===== config.mk =====
export PLATFORM = ihp-sg13g2
export DESIGN_NAME = gray_counter_gen
export DESIGN_NICKNAME = d
export VERILOG_FILES = /design/src/rtl/gray_pkg.sv /design/src/rtl/gray_next.sv /design/src/rtl/gray_counter_gen.sv
export SDC_FILE = /design/constraint.sdc
export NUM_CORES = 1
export LEC_CHECK = 0
export BUFFER_PORTS_ARGS = -buffer_cell sg13g2_buf_2
export CAP_MARGIN = 10
export CORE_MARGIN = 20
export CORE_UTILIZATION = 35
export CTS_CLUSTER_SIZE = 4
export DETAILED_ROUTE_END_ITERATION = 6
export PLACE_DENSITY = 0.55
export REMOVE_ABC_BUFFERS = 1
export SLEW_MARGIN = 40
export SYNTH_ARGS = -nofsm -noshare
export SYNTH_HDL_FRONTEND = slang
export SYNTH_SLANG_ARGS = --single-unit

===== constraint.sdc =====
create_clock -name clk -period 2.04 [get_ports clk]
set_input_delay 0.102 -clock clk [delete_from_list [all_inputs] [get_ports clk]]
set_output_delay 0.102 -clock clk [all_outputs]
set_load 0.01 [all_outputs]

===== src/rtl/gray_pkg.sv =====
// Shared helpers for the Gray counter: wide count carrier plus binary/Gray conversions.
package gray_pkg;

    localparam int CNT_W_MAX = 64;

    // Widest supported count; users cast in and compare at full width.
    typedef logic [CNT_W_MAX-1:0] cnt_t;

    function automatic cnt_t bin2gray(input cnt_t b);
        return b ^ (b >> 1);
    endfunction

    function automatic cnt_t gray2bin(input cnt_t g);
        cnt_t b;
        b = g;
        for (int i = 1; i < CNT_W_MAX; i++) begin
            b = b ^ (g >> i);
        end
        return b;
    endfunction

endpackage


===== src/rtl/gray_next.sv =====
// Combinational next binary count and wrap detection for one counting step.
// Honours GRAY_MOD_EN: when defined the count wraps at mod_max instead of all-ones.
module gray_next #(
    parameter int CBITS = 14
) (
    input  logic [CBITS-1:0] bin,
    input  logic             dir,
    input  logic             en,
`ifdef GRAY_MOD_EN
    input  logic [CBITS-1:0] mod_max,
`endif
    output logic [CBITS-1:0] nxt,
    output logic             wrap
);

    localparam logic [CBITS-1:0] ONE = CBITS'(1);

    always_comb begin
        nxt  = bin;
        wrap = 1'b0;
        if (en) begin
            if (!dir) begin
`ifdef GRAY_MOD_EN
                // Anything at or above the terminal value folds back to zero.
                if (bin >= mod_max) begin
                    nxt  = '0;
                    wrap = 1'b1;
                end else begin
                    nxt = bin + ONE;
                end
`else
                nxt  = bin + ONE;
                wrap = &bin;
`endif
            end else begin
                wrap = (bin == '0);
`ifdef GRAY_MOD_EN
                nxt = wrap ? mod_max : bin - ONE;
`else
                nxt = bin - ONE;
`endif
            end
        end
    end

endmodule


===== src/rtl/gray_counter_gen.sv =====
// Up/down Gray counter with clear/load priority, registered binary and Gray views.
// Optional modulus via GRAY_MOD_EN (adds mod_max port).
module gray_counter_gen
    import gray_pkg::*;
#(
    parameter int               CBITS = 14,
    parameter logic [CBITS-1:0] INIT  = '0
) (
    input  logic             clk,
    input  logic             rst_n,
    input  logic             en,
    input  logic             dir,
    input  logic             clr,
    input  logic             load,
    input  logic [CBITS-1:0] load_val,
`ifdef GRAY_MOD_EN
    input  logic [CBITS-1:0] mod_max,
`endif
    output logic [CBITS-1:0] bin_cnt,
    output logic [CBITS-1:0] gray_cnt,
    output logic             wrap,
    output logic             zero
);

    localparam cnt_t             INIT_GRAY_W = bin2gray(cnt_t'(INIT));
    localparam logic [CBITS-1:0] INIT_GRAY   = INIT_GRAY_W[CBITS-1:0];

    logic [CBITS-1:0] step_nxt;
    logic             step_wrap;
    logic [CBITS-1:0] next_bin;
    logic             next_wrap;

    gray_next #(.CBITS(CBITS)) u_next (
        .bin     (bin_cnt),
        .dir     (dir),
        .en      (en),
`ifdef GRAY_MOD_EN
        .mod_max (mod_max),
`endif
        .nxt     (step_nxt),
        .wrap    (step_wrap)
    );

    always_comb begin
        next_bin  = step_nxt;
        next_wrap = step_wrap;
        if (clr) begin
            next_bin  = INIT;
            next_wrap = 1'b0;
        end else if (load) begin
            next_bin  = load_val;
            next_wrap = 1'b0;
        end
    end

    // Gray and zero derive from the next binary value so all views update together.
    always_ff @(posedge clk or negedge rst_n) begin
        if (!rst_n) begin
            bin_cnt  <= INIT;
            gray_cnt <= INIT_GRAY;
            wrap     <= 1'b0;
            zero     <= (INIT == '0);
        end else begin
            bin_cnt  <= next_bin;
            gray_cnt <= next_bin ^ (next_bin >> 1);
            wrap     <= next_wrap;
            zero     <= (next_bin == '0);
        end
    end

`ifndef SYNTHESIS
    always_comb begin
        a_gray_match: assert (cnt_t'(gray_cnt) == bin2gray(cnt_t'(bin_cnt)));
    end
`ifndef GRAY_MOD_EN
    a_one_bit_step: assert property (@(posedge clk) disable iff (!rst_n)
        (en && !clr && !load) |=> ($countones(gray_cnt ^ $past(gray_cnt)) == 1));
`endif
`endif

endmodule


Word-level counts from Yosys, hierarchy flattened
Cells that the tools add are included.
{ "totals": {"register_bits": 30, "output_inout_bits": 30, "word_cells": 18} }
{ "op_classes": {"n_mux": 8, "reduce_logical": 3, "bitwise_logic": 1, "addsub": 2} }
{ "ops": {"columns": ["operator", "count"], "rows": [
  ["$mux 14", 4],
  ["$logic_not 14->1", 2],
  ["$add 14x1->14 const B", 1],
  ["$reduce_and 14->1", 1],
  ["$sub 14x1->14 const B", 1],
  ["$xor 14x13->14", 1],
  ["$mux 1", 4]
]} }

Longest topological paths before layout
Gate-level depths: netlist (run 1).
{ "depth": {"word_depth": 6, "mapped_depth": 10} }

By module
A second synthesis (run 1) with hierarchy kept.
{ "hier_totals": {"hier_cells": 197, "hier_area_um2": 3456.4} }
{ "by_module_without_submodules": {"columns": ["module", "instances", "seq_area_each_um2", "cells_per_inst", "area_each_um2"], "rows": [
  ["gray_counter_gen", 1, 1420.7, 100, 2351.5],
  ["gray_next", 1, 0.0, 97, 1104.9]
]} }

Worst setup path after synthesis (run 1)
No wires, ideal clock.
{ "synth_timing": {"path_kind": "flip-flop to flip-flop", "start": "register bin_cnt[0]", "end": "register zero", "required_ns": 1.916, "path_stages_with_launch": 9, "setup_slack_ns": 0.510, "setup_time_ns": 0.124, "arrival_time_ns": 1.406, "path_cell_list": "dfrbpq_1 > nand3b_1 > nor2_2 > o21ai_1 > xnor2_1 > o21ai_1 > nor2_2 > or4_1 > or4_1"} }
{ "synth_via": {"elab_chain_cells": 6, "word_cells_on_any_way": 7} }
{ "synth_rtl": {"columns": ["element", "line_no", "rtl"], "rows": [
  ["start, declared", "gray_counter_gen.sv:19", "output logic [CBITS-1:0] bin_cnt,"],
  ["start signal, assigned", "gray_counter_gen.sv:64", "bin_cnt <= next_bin;"],
  ["$add 14x1->14 or $sub 14x1->14 (tied branches)", "gray_next.sv:32, gray_next.sv:40", null],
  ["$mux 14 (*)", "gray_next.sv:22", "if (!dir) begin"],
  ["$mux 14 (*)", "gray_next.sv:21", "if (en) begin"],
  ["$mux 14 (*)", "gray_counter_gen.sv:50", "end else if (load) begin"],
  ["$mux 14 (*)", "gray_counter_gen.sv:47", "if (clr) begin"],
  ["net next_bin[6]", "gray_counter_gen.sv:30", "logic [CBITS-1:0] next_bin;"],
  ["$logic_not 14->1 (*)", "gray_counter_gen.sv:67", "zero <= (next_bin == '0);"],
  ["end signal, assigned", "gray_counter_gen.sv:62", "zero <= (INIT == '0);"],
  ["end signal, assigned", "gray_counter_gen.sv:67", null],
  ["end, declared", "gray_counter_gen.sv:22", "output logic zero"]
]} }
Mark *: on every way through the listed nets, which the timed path passes. The rest lies on a longest branch.

Worst setup path after layout (run 1)
{ "layout_timing": {"start": "register bin_cnt[0]", "end": "register zero"} }
{ "layout_via": {"elab_chain_cells": 6, "word_cells_on_any_way": 7} }
{ "layout_rtl": {"columns": ["element", "line_no"], "rows": [
  ["$add 14x1->14 or $sub 14x1->14 (tied branches)", "gray_next.sv:32, gray_next.sv:40"],
  ["$mux 14", "gray_next.sv:22"],
  ["$mux 14 (*)", "gray_next.sv:21"],
  ["$mux 14 (*)", "gray_counter_gen.sv:50"],
  ["$mux 14 (*)", "gray_counter_gen.sv:47"],
  ["$logic_not 14->1 (*)", "gray_counter_gen.sv:67"]
]} }
Mark *: on every way between the ends. The rest lies on a longest branch, timed or not.

==> results.toml, run 1 <==
[clocking]
holdBufCountCts = 0
cts_sinks = 29
clockBufferDepth = 2
cts-root-buf = "buf_4"
tritoncts = "done"
htreeDepth = 3
clkTransAtPathRegs_ns = 0.04
post-cts-setup-buffers = 0
cts_resized = 0
cts_buffers = 9
clk_latency_ns = 0.22

[detailed_routing]
vias = 1499
via_per_inst = 5.66
wire_per_inst_um = 25.1
ant_nets = 0
finalWirelength_um = 6660
drt_iter0_drc = 83
route.detailed.drc = 0
firstDrtPassIters = 4

[synth]
synth.largest_area_cell = "dfrbpq_1"
synth_area_per_cell_um2 = 16.1
ys_top_cells_by_count = "dfrbpq_1 (29), o21ai_1 (20), xnor2_1 (18), nor2_1 (17), inv_1 (13)"
syn_area_um2 = 3180
ys_seq_area_share_pct = 44.7
yosysMostFrequentCell = "dfrbpq_1"
ys_warn_count = 1
synth_area_leaders = "dfrbpq_1 (45%), xnor2_1 (8.2%), o21ai_1 (5.7%)"
synth_ff_type = "dfrbpq_1"
synth-seq-cells = 29
synthDistinctLibCells = 30
synth_top_cell_area_share_pct = 44.7
syn_inst = 197

[floorplanning]
die_height_um = 135
taps = 0
rows = 24
start_util_pct = 36.9
die_w_um = 135
num_io_pins = 50
core-area_um2 = 8620
fp.dieArea_um2 = 18300

[placement]
dp_cells = 253
io_buffers = 49
placed_cell_area_um2 = 3620
dpl.hpwl_um = 5310
gp_congestion = 0.497

[hold_path]
hold_class = "in2reg"

[cells_and_area]
multi_input_area_um2 = 1550
diodes = 0
nets = 284
drive_gt1_share_pct = 24.2
instances_no_fill = 265
n_fill_cell = 553
area_delta_synth_final_pct = 18.4
finalInstanceArea_um2 = 3760
register_area_um2 = 1420

[sta]
fin_crit_sh_pct = 84.2
hold_violations = 0
fin_setup_tns_ns = 0
rsz0062_at_grt = "false"
period_needed_ns = 1.72
clock_skew_ns = 0.00372
fmax_mhz = 582
fanout_violations = 0
drv_slew = 0
setup_viol = 0
relSlewSlack_pct = 90.1
tightest_slew_ns = 0.248

[power_and_ir_drop]
cellLeakagePower_nw = 318
power_density_nw_per_um2 = 367
power.total_mw = 1.38
irDropWorstVdd_mv = 2.83

[grt]
grt_max_degree = 9
grt_remaining_overflow = 0
grt_pass1_wl_um = 10400
grtUsageTotal_pct = 5.34
grt_pass1_vias = 1621
antenna_found_initial = 0

[status]
status = "complete, no violations"

[setup_path]
cp.required_ns = 2.15
crit_type = "reg2reg"
critical_path.max_fanout = 5
cp-start-kind = "flip-flop"
worstPathArrival_ns = 1.82
end_kind = "flip-flop"

[job]
drv_cap = 0
[stage by stage]
stage               util, %  hold slack, ns  worst slack, ns
finish                 43.7          0.0594            0.322
global route           43.7          0.0465            0.170
CTS                    43.7          0.0529            0.299
detailed placement     42.0           0.291            0.320
global placement       42.0           0.290            0.379
floorplan                 -           0.155            0.504
[layer usage]
| layer | vias to the layer above | global-route usage [%] | routed length [um] |
|---|---|---|---|
| Metal1 | 824 | - | - |
| Metal2 | 667 | 13.3 | 3760 |
| Metal3 | 8 | 8.58 | 2870 |
| Metal4 | 0 | 0 | 25 |
| Metal5 | - | 0 | 0 |
[power by group]
group | total (mW) | switching (mW) | internal (mW)
logic | 0.220 | 0.115 | 0.105
clock network | 0.307 | 0.142 | 0.165
registers | 0.855 | 0.0234 | 0.831
total | 1.38 | 0.280 | 1.10
[path summary, 6_finish.rpt]
check	from	to	slack [ns]	cells after the start
setup reg to reg	bin_cnt[0]$_DFF_PN0_	zero$_DFF_PN1_	0.32	9
hold / removal	clr	gray_cnt[5]$_DFF_PN0_	0.06	2
max in group asynchronous	rst_n	gray_cnt[10]$_DFF_PN0_	1.50	3
hold reg to reg	bin_cnt[13]$_DFF_PN0_	wrap$_DFF_PN0_	0.43	3
setup / recovery	bin_cnt[0]$_DFF_PN0_	zero$_DFF_PN1_	0.32	9
min in group asynchronous	rst_n	bin_cnt[4]$_DFF_PN0_	0.07	1
[placed cells by master, fill, tap and decap left out, drive strengths merged]
| cell | Yosys | final |
|---|---|---|
| nand3 | 1 | 1 |
| buf | 11 | 76 |
| nand2 | 6 | 6 |
| nand4 | 4 | 4 |
| inv | 13 | 16 |
| xor2 | 6 | 6 |
| dfrbpq | 29 | 29 |
| and2 | 5 | 5 |
| nand2b | 10 | 10 |
| a22oi | 4 | 4 |
| xnor2 | 18 | 18 |
| and3 | 5 | 5 |
| mux2 | 6 | 6 |
| nor2 | 19 | 19 |
| nor4 | 6 | 6 |
| a21oi | 5 | 5 |
| or2 | 5 | 5 |
| o21ai | 20 | 20 |
| and4 | 2 | 2 |
| nand3b | 4 | 4 |
| nor3 | 9 | 9 |
| nor2b | 6 | 6 |
| or4 | 3 | 3 |
[sequential cells by signal, summed over array words and instances (netlist names)]
register and flops:
wrap 1, bin_cnt 14, zero 1, gray_cnt 13
[cell families after synthesis]
group / Yosys count / share of synthesized area, %
buffers and inverters: 24 / 6.51
muxes: 6 / 3.54
xor gates and xnor gates: 24 / 11.0
DFF: 29 / 44.7
and+or+nand+nor: 85 / 25.8
AOI/OAI and AO/OA: 29 / 8.50
[worst max-delay path, cell delays in order (launching register included)]
cell,delay (ns)
dfrbpq_1,0.22
buf_1,0.14
nor2b_1,0.16
and3_1,0.15
o21ai_1,0.07
xnor2_1,0.11
o21ai_1,0.21
nand4_1,0.17
or4_1,0.19
or4_1,0.20
[area by class of cell]
| cell class | instances | share of cell area (%) |
|---|---|---|
| clock buffers | 9 | 3.47 |
| clock inverters | 3 | 0.434 |
| inverters | 13 | 1.88 |
| multi-input cells | 144 | 41.2 |
| flip-flops and latches | 29 | 37.7 |
| repair buffers | 67 | 15.3 |
(Power assumes the default switching activity.)
==> run 2, diff against run 1 <==
- PLACE_DENSITY: 0.55 -> 0.58
- clock period: 2.04 -> 1.5 ns (I/O delays scaled with it)
==> results.toml, run 2 (synthesis gave the netlist of run 1 again) <==
[status]
status = "complete, but fails checks"
violations = "setup timing"

[clocking]
cts-root-buf = "buf_4"
cts_buffers = 9
cts_sinks = 29
tritoncts = "done"
clockBufferDepth = 2
clk_latency_ns = 0.22
clkTransAtPathRegs_ns = 0.04
htreeDepth = 3

[floorplanning]
rows = 24
die_height_um = 135
num_io_pins = 50
fp.dieArea_um2 = 18300
taps = 0
core-area_um2 = 8620
die_w_um = 135
start_util_pct = 36.9

[setup_path]
crit_family = "simple AND/OR/NAND/NOR gates"
reg2reg_depth = 9
crit_type = "reg2reg"
critPathMaxStageDelay_ns = 0.24
cp_num_cells = 9
cp.required_ns = 1.60
critical_path.cell_chain = "or4_1 > buf_4 > nor4_2 > o21ai_1 > xnor2_1 > o21ai_1 > and3_1 > a21oi_2 > or4_1"
worstPathArrival_ns = 1.64
end_kind = "flip-flop"
critical_path.max_fanout = 3
cp.buffers_inverters = 1
cp-start-kind = "flip-flop"
critPathSlowestCell = "or4_1"

[cells_and_area]
nets = 327
area_delta_synth_final_pct = 30.4
drive_gt1_share_pct = 26.3
register_area_um2 = 1420
multi_input_area_um2 = 1600
regMostFlops = "bin_cnt"
n_fill_cell = 544
layout.cells.most_common = "buf_2"
largest_reg_flops = 14
post-route-util_pct = 48.1
mostFrequentLayoutCells = "buf_2 (56), buf_1 (53), dfrbpq_1 (28)"
top_regs = "bin_cnt x14, gray_cnt x13"
diodes = 0

[power_and_ir_drop]
power_density_nw_per_um2 = 466
cellLeakagePower_nw = 297
irDropWorstVdd_mv = 3.53
power.total_mw = 1.93

[sta]
setup_viol = 1
hold_violations = 0
fin_ws_ns = -0.0365
fmax_mhz = 651
period_needed_ns = 1.54
clock_skew_ns = 0.00408
tightest_slew_ns = 0.230
rsz0062_at_grt = "true"
fanout_violations = 0
relSlewSlack_pct = 90.8
whs_ns = 0.0724
fin_crit_sh_pct = 102
drv_slew = 0

[detailed_routing]
drt_iter0_drc = 74
firstDrtPassIters = 4
route.detailed.drc = 0
ant_nets = 0
vias = 1685
wire_per_inst_um = 23.1
finalWirelength_um = 7120
via_per_inst = 5.47

[placement]
place_ws_ns = -0.0455
gp_congestion = 0.517
io_buffers = 49
dpl.hpwl_um = 5680

[grt]
grt_max_degree = 9
grt_remaining_overflow = 0
grt_pass1_wl_um = 10700
antenna_found_initial = 0
grtUsageTotal_pct = 5.57
grt_pass1_vias = 1671

[job]
drv_cap = 0

[hold_path]
hold_class = "in2async"
[run 2: worst paths after layout]
| kind | start | to | slack, ns |
|---|---|---|---|
| setup / recovery | bin_cnt[1]$_DFF_PN0_ | zero$_DFF_PN1_ | -0.04 |
| hold / removal | rst_n | gray_cnt[4]$_DFF_PN0_ | 0.07 |
| setup reg to reg | bin_cnt[1]$_DFF_PN0_ | zero$_DFF_PN1_ | -0.04 |
| hold reg to reg | bin_cnt[13]$_DFF_PN0_ | wrap$_DFF_PN0_ | 0.43 |
| max in group asynchronous | rst_n | bin_cnt[11]$_DFF_PN0_ | 0.99 |
| min in group clk | load_val[0] | bin_cnt[0]$_DFF_PN0_ | 0.14 |
[run 2: metal layers]
metal,global-route usage [%],vias to the layer above,wire length (um)
Metal5,0,-,0
Metal4,0,0,173
Metal3,9.04,23,3150
Metal2,13.8,752,3800
Metal1,-,910,-
[run 2: area by class of cell]
class	instances	share of cell area, %
flip-flops and latches	29	34.3
multi-input cells	144	38.6
clock inverters	3	0.394
clock buffers	9	3.15
inverters	13	1.71
repair buffers	110	21.9
[run 2: stage by stage]
stage          std cells  TNS [ns]  instance area (um2)
4_1_cts              304   -0.0192                 4060
3_3_place_gp         290         0                 3890
6_report             308   -0.0365                 4150
3_5_place_dp         290   -0.0455                 3890
2_1_floorplan        186   -0.0361                 3040
5_1_grt              308    -0.342                 4150
[run 2: what timing repair did]
action                     in CTS  in global routing
setup buffers                   2                  4
pin swaps                       4                 14
hold buffers                    0                  0
setup endpoints to repair       2                 10
resized for setup               4                  9
[run 2: power breakdown]
part | switching, mW | internal (mW)
clock | 0.194 | 0.225
sequential | 0.0205 | 1.13
combinational | 0.185 | 0.176
total | 0.400 | 1.53
==> run 3, diff against run 2 <==
- REMOVE_ABC_BUFFERS: 1 -> not set
==> results.toml, run 3 (synthesis gave the netlist of run 1 again) <==
[detailed_routing]
ant_nets = 0
drt_iter0_drc = 63
finalWirelength_um = 7220
routed-wl-metal3_um = 3110
dr_wl_metal4_um = 109
vias = 1645
wire_per_inst_um = 23.6
firstDrtPassIters = 4
via_per_inst = 5.38
wl_metal2_um = 4000
route.detailed.drc = 0

[clocking]
clkTransAtPathRegs_ns = 0.04
clk_latency_ns = 0.22
htreeDepth = 3
holdBufCountCts = 0
clockBufferDepth = 2
cts_sinks = 29
cts-root-buf = "buf_4"
cts_buffers = 9
tritoncts = "done"

[cells_and_area]
largest_reg_flops = 14
drive_gt1_share_pct = 30.1
layout.cells.most_common = "buf_2"
post-route-util_pct = 48.5
diodes = 0
instances_no_fill = 306
area_delta_synth_final_pct = 31.6
regMostFlops = "bin_cnt"
top_regs = "bin_cnt x14, gray_cnt x13"
mostFrequentLayoutCells = "buf_2 (58), buf_1 (46), dfrbpq_1 (24)"
nets = 321

[placement]
dpl.hpwl_um = 5750
gp_congestion = 0.482
dp_cells = 281
place_ws_ns = -0.0201
io_buffers = 49

[job]
drv_cap = 0

[grt]
grtUsageTotal_pct = 5.58
antenna_found_initial = 0
grt_remaining_overflow = 0
grt_pass1_wl_um = 10900
grt_pass1_vias = 1778
grt_max_degree = 9

[floorplanning]
die_height_um = 135
taps = 0
rows = 24
die_w_um = 135
core-area_um2 = 8620
fp.dieArea_um2 = 18300
num_io_pins = 50
start_util_pct = 36.9

[setup_path]
end_kind = "flip-flop"
startpoint = "bin_cnt[1]$_DFF_PN0_"
critical_path.max_fanout = 6
critPathSlowestCell = "or4_1"
worstPathArrival_ns = 1.63
reg2reg_to = "zero$_DFF_PN1_"
crit_type = "reg2reg"
cpMostUsedCell = "or4_1"
reg2reg_depth = 8
cp-start-kind = "flip-flop"
crit_end = "zero$_DFF_PN1_"
r2r_start = "bin_cnt[1]$_DFF_PN0_"
critical_path.cell_chain = "or4_1 > nor3_2 > o21ai_1 > xnor2_1 > o21ai_1 > nor2_2 > or4_1 > or4_1"
cp.required_ns = 1.61
critPathMaxStageDelay_ns = 0.29
reg2reg_slack_ns = -0.02

[power_and_ir_drop]
irDropWorstVdd_mv = 5.63
switching_share_pct = 20.5
p_seq_share_pct = 58.7
pwr-share-clk_pct = 22.9
cellLeakagePower_nw = 297
combPwrFrac_pct = 18.4
internal_power_mw = 1.57
switchingPower_uw = 405
power_density_nw_per_um2 = 471

[sta]
tightest_slew_ns = 0.216
period_needed_ns = 1.52
fmax_mhz = 657
fanout_violations = 0
drv_slew = 0
rsz0062_at_grt = "true"
setup_viol = 1
hold_violations = 0
relSlewSlack_pct = 91.4
fin_ws_ns = -0.0217
clock_skew_ns = 0.00935
fin_crit_sh_pct = 101

[hold_path]
hold_class = "in2async"

[status]
violations = "setup timing"
status = "complete, but fails checks"

[synth]
syn_nets = 217
-- run 3: changes by cell type in the layout (fill, tap and decap cells not counted), moves of 2 or more --
cell / previous run / this run
a21oi_2: 2 / 0
dfrbpq_1: 28 / 24
nor2_2: 3 / 6
dfrbpq_2: 1 / 5
nor2_1: 16 / 13
buf_1: 53 / 46
buf_2: 56 / 58
a21oi_1: 3 / 5
buf_8: 0 / 2
-- run 3: final cells by class --
type / count / area (um2)
fill: 529 / 4440
multi-input combinational: 144 / 1600
sequential: 29 / 1430
timing repair buffer: 104 / 907
clock buffer: 13 / 160
inverter: 13 / 70.8
clock inverter: 3 / 16.3
-- run 3: how the worst min path moves through the flow --
stage | start | to | slack (ns) | cells after the start
2_1_floorplan | rst_n | bin_cnt[10]$_DFF_PN0_ | 0.17 | 0
3_3_place_gp | gray_cnt[11]$_DFF_PN0_ | gray_cnt[11] | 0.30 | 1
3_5_place_dp | gray_cnt[7]$_DFF_PN0_ | gray_cnt[7] | 0.30 | 1
4_1_cts | clr | bin_cnt[0]$_DFF_PN0_ | 0.1 | 3
5_1_grt | rst_n | bin_cnt[6]$_DFF_PN0_ | 0.1 | 1
6_report | rst_n | bin_cnt[6]$_DFF_PN0_ | 0.10 | 1
-- run 3: worst max-delay path: cells and delay by family (launching register included) --
family / cells / cell delay, ns
XOR/XNOR: 1 / 0.13
AO/OA/AOI/OAI: 2 / 0.23
AND/OR/NAND/NOR: 5 / 0.86
flip-flops: 1 / 0.19
-- run 3: metal layers --
metal / GRT usage (%) / part of all wire, % / vias up
Metal4: 0 / 1.5 / 0
Metal5: 0 / 0 / -
Metal1: - / - / 906
Metal2: 14.0 / 55 / 711
Metal3: 8.90 / 43 / 28
-- run 3: repair_timing --
action,4_1_cts,5_1_grt
gates resized for setup,6,11
gates cloned,0,0
hold endpoints to repair,0,0
pin swaps,4,22
setup endpoints to repair,1,7
setup buffers,3,7
-- run 3: power by group through the flow --
stage	registers, mW	logic, mW	clock network (mW)
after floorplan	1.19	0.180	0
after global placement	1.16	0.349	0
after detailed placement	1.17	0.348	0
after CTS	1.15	0.359	0.463
after global routing	1.16	0.400	0.496
final	1.16	0.363	0.451
-- run 3: through the flow --
| stage | setup TNS (ns) | hold WS [ns] | area (um2) | power [mW] |
|---|---|---|---|---|
| floorplan | 0 | 0.172 | 3200 | 1.37 |
| global placement | 0 | 0.305 | 3860 | 1.51 |
| detailed placement | -0.0201 | 0.304 | 3860 | 1.51 |
| CTS | 0 | 0.0950 | 4100 | 1.98 |
| global route | -0.260 | 0.0982 | 4180 | 2.06 |
| finish | -0.0217 | 0.102 | 4180 | 1.97 |
